--- src/rtl/tt_alu_pkg.sv ---
// Shared constants for the nibble ALU/accumulator tile: op encodings and default widths.
// Latency: n/a (declarations only).
// Backpressure: n/a.
package tt_alu_pkg;

  // Operation encodings carried on the 2-bit op input.
  localparam logic [1:0] OP_ADD = 2'b00;
  localparam logic [1:0] OP_SUB = 2'b01;
  localparam logic [1:0] OP_ACC = 2'b10;
  localparam logic [1:0] OP_CLR = 2'b11;

  // Default geometry: 4-bit operands, 8-bit accumulator/result, 8-bit op counter.
  localparam int DEF_W     = 4;
  localparam int DEF_ACC_W = 8;
  localparam int DEF_CNT_W = 8;

endpackage

--- src/rtl/tt_sat_add.sv ---
// Combinational ACC_W-bit adder with carry-out and optional clamp to all-ones on overflow.
// Latency: zero cycles (purely combinational).
// Backpressure: none; output follows inputs.
module tt_sat_add #(
  parameter int ACC_W    = 8,
  parameter int SATURATE = 0
) (
  input  logic [ACC_W-1:0] i_a,
  input  logic [ACC_W-1:0] i_b,
  output logic [ACC_W-1:0] o_sum,
  output logic             o_carry
);

  logic [ACC_W:0] w_t;

  // Full-width sum so the carry is the true overflow bit; clamp only when enabled.
  always_comb begin
    w_t     = {1'b0, i_a} + {1'b0, i_b};
    o_carry = w_t[ACC_W];
    if ((SATURATE != 0) && w_t[ACC_W]) begin
      o_sum = {ACC_W{1'b1}};
    end else begin
      o_sum = w_t[ACC_W-1:0];
    end
  end

endmodule

--- src/rtl/tt_nibble_alu_acc.sv ---
// Registered nibble ALU: ADD/SUB/ACC/CLR on the two halves of the operand bus, running accumulator.
// Latency: one cycle from accepted in_valid to result/flags/out_valid.
// Backpressure: none; every in_valid cycle is accepted, back-to-back ops give back-to-back pulses.
module tt_nibble_alu_acc
  import tt_alu_pkg::*;
#(
  parameter int W        = DEF_W,
  parameter int ACC_W    = DEF_ACC_W,
  parameter int SATURATE = 0,
  parameter int CNT_W    = DEF_CNT_W
) (
  input  logic               clk,
  input  logic               reset,
  input  logic               in_valid,
  input  logic [1:0]         op,
  input  logic [2*W-1:0]     operands,
  output logic [ACC_W-1:0]   result,
  output logic               carry,
  output logic               zero,
  output logic               out_valid,
  output logic [CNT_W-1:0]   op_count
);

  // Architectural state.
  logic [ACC_W-1:0] r_acc;
  logic [ACC_W-1:0] r_result;
  logic             r_carry;
  logic             r_zero;
  logic             r_out_valid;
  logic [CNT_W-1:0] r_op_count;

  // Operand split and datapath wires.
  logic [W-1:0]     w_a;
  logic [W-1:0]     w_b;
  logic [ACC_W-1:0] w_a_ext;
  logic [ACC_W-1:0] w_b_ext;
  logic [ACC_W-1:0] w_ab_sum;
  logic [ACC_W-1:0] w_sub_res;
  logic             w_sub_borrow;
  logic [ACC_W-1:0] w_acc_sum;
  logic             w_acc_carry;

  // Next-state wires.
  logic [ACC_W-1:0] w_nxt_acc;
  logic [ACC_W-1:0] w_nxt_result;
  logic             w_nxt_carry;
  logic             w_nxt_zero;
  logic             w_nxt_out_valid;
  logic [CNT_W-1:0] w_nxt_op_count;
  logic             w_cnt_full;

  // Split the bus and form the shared A+B term. ACC_W >= W+1 means A+B never overflows here,
  // so bit W of this sum is the ADD carry and the whole value feeds the ACC adder directly.
  always_comb begin
    w_a          = operands[2*W-1:W];
    w_b          = operands[W-1:0];
    w_a_ext      = {{(ACC_W-W){1'b0}}, w_a};
    w_b_ext      = {{(ACC_W-W){1'b0}}, w_b};
    w_ab_sum     = w_a_ext + w_b_ext;
    // Subtracting zero-extended values in ACC_W bits yields the sign-extended difference.
    w_sub_res    = w_a_ext - w_b_ext;
    w_sub_borrow = (w_a < w_b);
  end

  // Accumulate path: acc + (A+B) with wrap or clamp; uses the acc registered before this edge.
  tt_sat_add #(
    .ACC_W    (ACC_W),
    .SATURATE (SATURATE)
  ) u_sat_add (
    .i_a     (r_acc),
    .i_b     (w_ab_sum),
    .o_sum   (w_acc_sum),
    .o_carry (w_acc_carry)
  );

  assign w_cnt_full = (r_op_count == {CNT_W{1'b1}});

  // Decode op only when in_valid is high so idle-cycle garbage on op/operands cannot leak out.
  always_comb begin
    w_nxt_acc       = r_acc;
    w_nxt_result    = r_result;
    w_nxt_carry     = r_carry;
    w_nxt_out_valid = 1'b0;
    w_nxt_op_count  = r_op_count;
    if (in_valid) begin
      w_nxt_out_valid = 1'b1;
      if (!w_cnt_full) begin
        w_nxt_op_count = r_op_count + 1'b1;
      end
      case (op)
        OP_ADD: begin
          w_nxt_result = w_ab_sum;
          w_nxt_carry  = w_ab_sum[W];
        end
        OP_SUB: begin
          w_nxt_result = w_sub_res;
          w_nxt_carry  = w_sub_borrow;
        end
        OP_ACC: begin
          w_nxt_acc    = w_acc_sum;
          w_nxt_result = w_acc_sum;
          w_nxt_carry  = w_acc_carry;
        end
        default: begin
          w_nxt_acc    = '0;
          w_nxt_result = '0;
          w_nxt_carry  = 1'b0;
        end
      endcase
    end
    // Zero tracks whatever result is about to be registered (held value when idle).
    w_nxt_zero = (w_nxt_result == '0);
  end

  // State registers; asynchronous reset returns everything to a fresh-start state.
  always_ff @(posedge clk or posedge reset) begin
    if (reset) begin
      r_acc       <= '0;
      r_result    <= '0;
      r_carry     <= 1'b0;
      r_zero      <= 1'b1;
      r_out_valid <= 1'b0;
      r_op_count  <= '0;
    end else begin
      r_acc       <= w_nxt_acc;
      r_result    <= w_nxt_result;
      r_carry     <= w_nxt_carry;
      r_zero      <= w_nxt_zero;
      r_out_valid <= w_nxt_out_valid;
      r_op_count  <= w_nxt_op_count;
    end
  end

  assign result    = r_result;
  assign carry     = r_carry;
  assign zero      = r_zero;
  assign out_valid = r_out_valid;
  assign op_count  = r_op_count;

endmodule

--- config.mk ---
export PLATFORM = asap7
export DESIGN_NAME = tt_nibble_alu_acc
export DESIGN_NICKNAME = d
export VERILOG_FILES = /design/src/rtl/tt_alu_pkg.sv /design/src/rtl/tt_sat_add.sv /design/src/rtl/tt_nibble_alu_acc.sv
export SDC_FILE = /design/constraint.sdc
export NUM_CORES = 1
export LEC_CHECK = 0
export BUFFER_PORTS_ARGS = -buffer_cell BUFx4_ASAP7_75t_R
export CELL_PAD_IN_SITES_DETAIL_PLACEMENT = 0
export CELL_PAD_IN_SITES_GLOBAL_PLACEMENT = 1
export CORE_UTILIZATION = 49
export CORNER = WC
export DETAILED_ROUTE_END_ITERATION = 12
export PLACE_DENSITY_LB_ADDON = 0.1
export SLEW_MARGIN = 30
export SYNTH_ARGS = -nofsm -noshare
export SYNTH_HDL_FRONTEND = slang
export SYNTH_SLANG_ARGS = --single-unit
--- constraint.sdc ---
# times in ps, capacitances in fF
create_clock -name clk -period 1480 [get_ports clk]
set_input_delay 370 -clock clk [delete_from_list [all_inputs] [get_ports clk]]
set_output_delay 370 -clock clk [all_outputs]
set_load 0.5 [all_outputs]
Word-level counts from Yosys, hierarchy flattened
Index checks and enable logic that the tools add are counted.
{ "word_totals": {"mem_bits_rw": 0, "output_inout_bits": 19, "inputBits": 13, "reg_bits": 27, "mem_count": 0, "mem_bits_ro": 0, "latch_bits": 0} }
{ "op_classes": {"n_reduce_logical": 5, "mul": 0, "n_eq_ne": 3, "n_div": 0, "magnitude_cmp": 1, "addsub": 4, "mux": 5, "bitwise_logic": 2, "shifts": 0} }
{ "op_table": {"columns": ["cell", "n"], "rows": [
  ["8-bit case mux with 3 select lines", 1],
  ["8-bit case mux with 2 select lines", 1],
  ["8-bit by 5-bit adder with 9-bit output", 1],
  ["8-bit by 1-bit adder with 8-bit output (second input constant)", 1],
  ["8-bit equality test (second input constant)", 1],
  ["8-bit zero test", 1],
  ["8-bit 2-to-1 mux", 1],
  ["4-bit by 4-bit adder with 5-bit output", 1],
  ["4-bit by 4-bit subtractor with 5-bit output", 1],
  ["4-bit < comparator", 1],
  ["2-bit AND reduction", 2],
  ["1-bit case mux with 3 select lines", 1],
  ["2-bit by 1-bit equality test with 1-bit output (second input constant)", 1],
  ["2-bit equality test (second input constant)", 1],
  ["2-bit zero test", 1],
  ["1-bit NOT", 2],
  ["2-bit OR reduction", 1],
  ["1-bit 2-to-1 mux", 1]
]} }

Depth between registers and ports, before layout
{ "depth": {"ltp_word": 5, "mapped_depth": 14, "ltp_nobuf": 13} }

Hierarchy
A second synthesis with hierarchy kept.
{ "hier_totals": {"cells_unflattened": 230, "hier_area_um2": 29.816} }
{ "by_module_without_submodules": {"columns": ["module", "area_per_inst_um2", "cells_each", "instances"], "rows": [
  ["tt_nibble_alu_acc", 23.357, 177, 1],
  ["tt_sat_add", 6.459, 53, 1]
]} }

Least setup slack after synthesis
No wires, ideal clock.
{ "synth_timing": {"path_kind": "input -> register", "start": "in operands[0]", "end": "reg r_zero (netlist: zero)", "required_time_ps": 1469.4, "path_slack_ps": 442.9, "stages": 13, "n_path_buf": 1, "arrival_time_ps": 1026.5, "path_cell_list": "AND2x2 FAx1 MAJx2 INVx1 FAx1 FAx1 NAND2x1 OA21x2 AO32x1 OA211x2 AND4x1 OA211x2 BUFx6f"} }
{ "synth_between": {"elab_chain_cells": 5, "word_cells_on_any_way": 6, "classes_between": "3 x add/sub; 2 x mux; 1 x reduce/logical"} }
{ "synth_rtl": {"columns": ["element", "line_no", "text"], "rows": [
  ["start, declared", "tt_nibble_alu_acc.sv:16", "input logic [2*W-1:0] operands,"],
  ["4-bit by 4-bit adder with 5-bit output", "tt_nibble_alu_acc.sv:59", "w_ab_sum = w_a_ext + w_b_ext;"],
  ["8-bit by 5-bit adder with 9-bit output", "tt_sat_add.sv:18", "w_t = {1'b0, i_a} + {1'b0, i_b};"],
  ["8-bit case mux with 3 select lines (*)", "tt_nibble_alu_acc.sv:90", "case (op)"],
  ["8-bit 2-to-1 mux (*)", "tt_nibble_alu_acc.sv:85", "if (in_valid) begin"],
  ["8-bit zero test (*)", "tt_nibble_alu_acc.sv:112", "w_nxt_zero = (w_nxt_result == '0);"],
  ["net w_nxt_zero", "tt_nibble_alu_acc.sv:47", "logic w_nxt_zero;"],
  ["end signal, assigned", "tt_nibble_alu_acc.sv:128", "r_zero <= w_nxt_zero;"],
  ["end, declared", "tt_nibble_alu_acc.sv:28", "logic r_zero;"]
]} }
The timed path passes the listed nets; every way through them passes the cells marked *.
A chain may end at the register's enable or synchronous reset.

Worst setup path after layout
{ "layout_timing": {"start": "in operands[0]", "end": "reg r_zero (netlist: zero)"} }
{ "layout_between": {"elab_chain_cells": 5, "word_cells_on_any_way": 6, "classes_between": "3 x add/sub; 2 x mux; 1 x reduce/logical"} }
{ "layout_rtl": {"columns": ["element", "line_no"], "rows": [
  ["4-bit by 4-bit adder with 5-bit output", "tt_nibble_alu_acc.sv:59"],
  ["8-bit by 5-bit adder with 9-bit output", "tt_sat_add.sv:18"],
  ["8-bit case mux with 3 select lines (*)", "tt_nibble_alu_acc.sv:90"],
  ["8-bit 2-to-1 mux (*)", "tt_nibble_alu_acc.sv:85"],
  ["8-bit zero test (*)", "tt_nibble_alu_acc.sv:112"]
]} }
Mark *: on every way between the ends. The rest lies on a longest branch, timed or not.

==> run summary <==
Timing
* **Relative slew margins** 0.440
* **top achievable clock speed** 994 MHz
* **crit share post-route** 0.680
* **endpoints failing setup** 0
* **summed negative setup slack over all endpoints** 0 ps
* **Worst Hold Slack** 78.8 ps
* **RSZ-0062 raised after global routing** no
* **minimum clock period after layout** 1006 ps
* **final max-slew violation count** 0
* **total count of hold-check failures in the final report** 0
* **transition at the pin with the smallest max-transition slack** 179 ps
* **Clock Skews** 9.52 ps

Setup path
* **kind of start point of the critical path** input port
* **Crit. Startpoint** operands[0]
* **kind of end point of the critical path** flip-flop
* **worst reg2reg path depth** 11
* **endpoint of the worst-slack reg-to-reg timing path** zero
* **Slowest Stage Delay on Critical Path** 115 ps
* **Slowest cell on crit path** FAx1
* **Worst Path Class, Setup** input port to flip-flop
* **maximum fanout encountered on the critical timing path** 5
* **Worst EP arrival** 1060 ps
* **most common cell type on the critical path** FAx1
* **CP Buf/Inv Count** 2
* **required time at the endpoint of the critical path** 1534 ps
* **depth of the critical timing path with buffers and inverters included** 13
* **critical path, cell by cell** BUFx4, AND2x2, FAx1, MAJx2, INVx1, FAx1, FAx1, NAND2x1, OA21x2, AO32x1, OA211x2, AND4x1, OA211x2
* **cell type group with the largest total delay on the critical path** adder cells
* **reg-to-reg setup timing slack** 808 ps
* **beginning of the worst register-to-register path** r_acc[0]
* **CP endpoint** zero

Clock network
* **CTS clk-pin slew, worst paths** 77 ps
* **root buffer cell** BUFx2
* **CTS tree** done
* **number of buffers between clock root and the deepest sink** 2
* **post-cts hold buffer count** 0
* **clock network latency to the later pin of the worst-skew pair** 80 ps
* **H-tree depth** 1
* **number of post-CTS setup repair buffers** 0
* **cts bufs inserted** 3
* **# clock sinks** 27
* **post-CTS sizing** 0

Floorplan
* **IO Pins** 32
* **initial core utilization** 0.512
* **overall die height** 9.56 µm
* **Core Footprint** 54.7 µm²
* **Row Count** 27
* **die area** 91.4 µm²
* **overall die width** 9.56 µm

Routing
* **M3 wire length** 232 µm
* **Antenna Nets Post-Route** 0
* **First-pass DRT Iterations** 2
* **Detail Route M4 WL** 33 µm
* **average via count per standard cell** 5.97
* **wire length per cell after detailed routing** 1.48 µm
* **initial detailed-routing violation count** 36
* **total routed wirelength** 473 µm
* **total number of vias** 1910
* **post-route DRC violation count** 0
* **M2 WL** 191 µm

Logic synthesis
* **gate count after technology mapping** 211
* **biggest area contributors in the synthesized netlist** DFFASRHQNx1 37%, XNOR2x2 6.9%, INVx1 6.6%, AO21x1 5.0%, OA21x2 4.4%
* **synth warn** 1
* **flip-flop cell with the highest count after synthesis** DFFASRHQNx1
* **number of register bits inferred by synthesis** 27
* **proportion of netlist area held by the largest area contributor** 0.366
* **proportion of synthesized chip area in sequential cells** 0.366
* **Netlist cell types** 36
* **dominant cell by count in the synthesized netlist** INVx1
* **mean area per synthesized cell** 0.133 µm²
* **cell type contributing the most total cell area after synthesis** DFFASRHQNx1
* **ys async rst share** 1.00
* **leading post-synthesis cells by instance count** 42 x INVx1, 27 x DFFASRHQNx1, 16 x AO21x1
* **netlist area before placement** 28.0 µm²

Placement
* **GP Congestion** 0.515
* **placed cell areas** 33.2 µm²
* **number of I/O port buffers** 31
* **Detail Placement HPWL** 392 µm
* **# placed instances** 316

Global route
* **first-pass GRT wire length** 811 µm
* **residual overflow from global routing** 0
* **number of global-route vias before repair** 1826
* **All-Layer GR Usage** 0.0692
* **largest net degree at the start of global routing** 28

Hold path
* **Worst Hold Class** flip-flop to flip-flop

Outcome
* **outcome** finished, final reports clean

Finish
* **Non-Filler Instances** 320
* **share of layout cells above drive strength 1** 0.365
* **Area Overhead vs Synth** 19.9%
* **final core area utilization** 0.613
* **cell area after layout** 33.6 µm²
* **antenna cells** 0
* **net total in the final layout** 285
* **filler cell count in the final layout** 316

Power
* **total power density per cell area** 2100 mW/mm²
* **maximum vdd ir drop** 0.000511 V
* **Lkg Pwr** 302 nW

Flow run
* **count of maximum capacitance violations** 0

[registers in the layout, summed over array words and instances, names as in the netlist]
register   cells
op_count       8
result         8
zero           1
r_acc          8
carry          1
out_valid      1
[metal layers]
layer | share of wire | vias up | GRT usage
M7 | 0 | - | 0
M6 | 0 | 0 | 0
M5 | 0.034 | 0 | 0.0202
M4 | 0.070 | 22 | 0.0202
M3 | 0.49 | 83 | 0.133
M2 | 0.40 | 1050 | 0.164
M1 | - | 755 | -
[layout by cell type, fill, tap and decap left out, types with 2 or more instances in the layout]
master,n
AO21x1,16
FAx1,5
BUFx2,4
XOR2x2,3
AO32x1,2
XNOR2x2,12
OR3x1,12
DFFASRHQNx1,27
INVx1,42
AOI21x1,3
OA211x2,6
TIEHIx1,27
MAJx2,4
AO31x2,2
AO22x1,2
OAI22x1,2
AND2x2,11
BUFx4,31
NOR2x1,4
OA21x2,12
NAND2x1,10
AND3x1,5
OR2x2,8
OAI21x1,6
[where the power goes]
| part | internal, W | switching (W) | total [W] |
|---|---|---|---|
| Clock | 0.00000211 | 0.00000559 | 0.00000770 |
| Combinational | 0.0000209 | 0.0000139 | 0.0000350 |
| Sequential | 0.0000219 | 0.00000582 | 0.0000278 |
| Total | 0.0000449 | 0.0000253 | 0.0000705 |
[metrics by stage]
step,worst slack [ps],power (W)
3_3_place_gp,391,0.0000631
5_1_grt,443,0.0000735
2_1_floorplan,443,0.0000547
4_1_cts,472,0.0000707
3_5_place_dp,382,0.0000633
6_report,474,0.0000705
[cells by family (layout without fill, tap and decap cells)]
kind of cell	count (synthesis)	in the layout	share of synthesized area
compound gates	54	54	0.220
simple gates	54	54	0.172
buf+inv	50	79	0.0932
flops	27	27	0.366
xor+xnor	16	16	0.0922
fa+ha+maj	9	9	0.0552
other cells	1	27	0.00156
[worst min path at each step]
stage / start / endpoint / depth (start not counted)
after CTS: r_acc[2] / r_acc[2] / 1
final: r_acc[2] / r_acc[2] / 1
after floorplan: r_acc[2] / r_acc[2] / 1
after global routing: r_acc[2] / r_acc[2] / 1
after detailed placement: r_acc[2] / r_acc[2] / 1
after global placement: r_acc[2] / r_acc[2] / 1
[layout make-up]
cell class              count  area, µm²  share of cell area
flip-flops and latches     27       10.2               0.305
tie cells                  27       1.18              0.0352
inverters                  43       1.90              0.0565
well taps                  54       1.57              0.0469
clock inverters             1      0.117             0.00348
clock buffers               3      0.219             0.00652
repair buffers             32       3.24              0.0964
multi-input cells         133       15.1               0.450
Note: power is estimated with default switching activity, not from simulation.
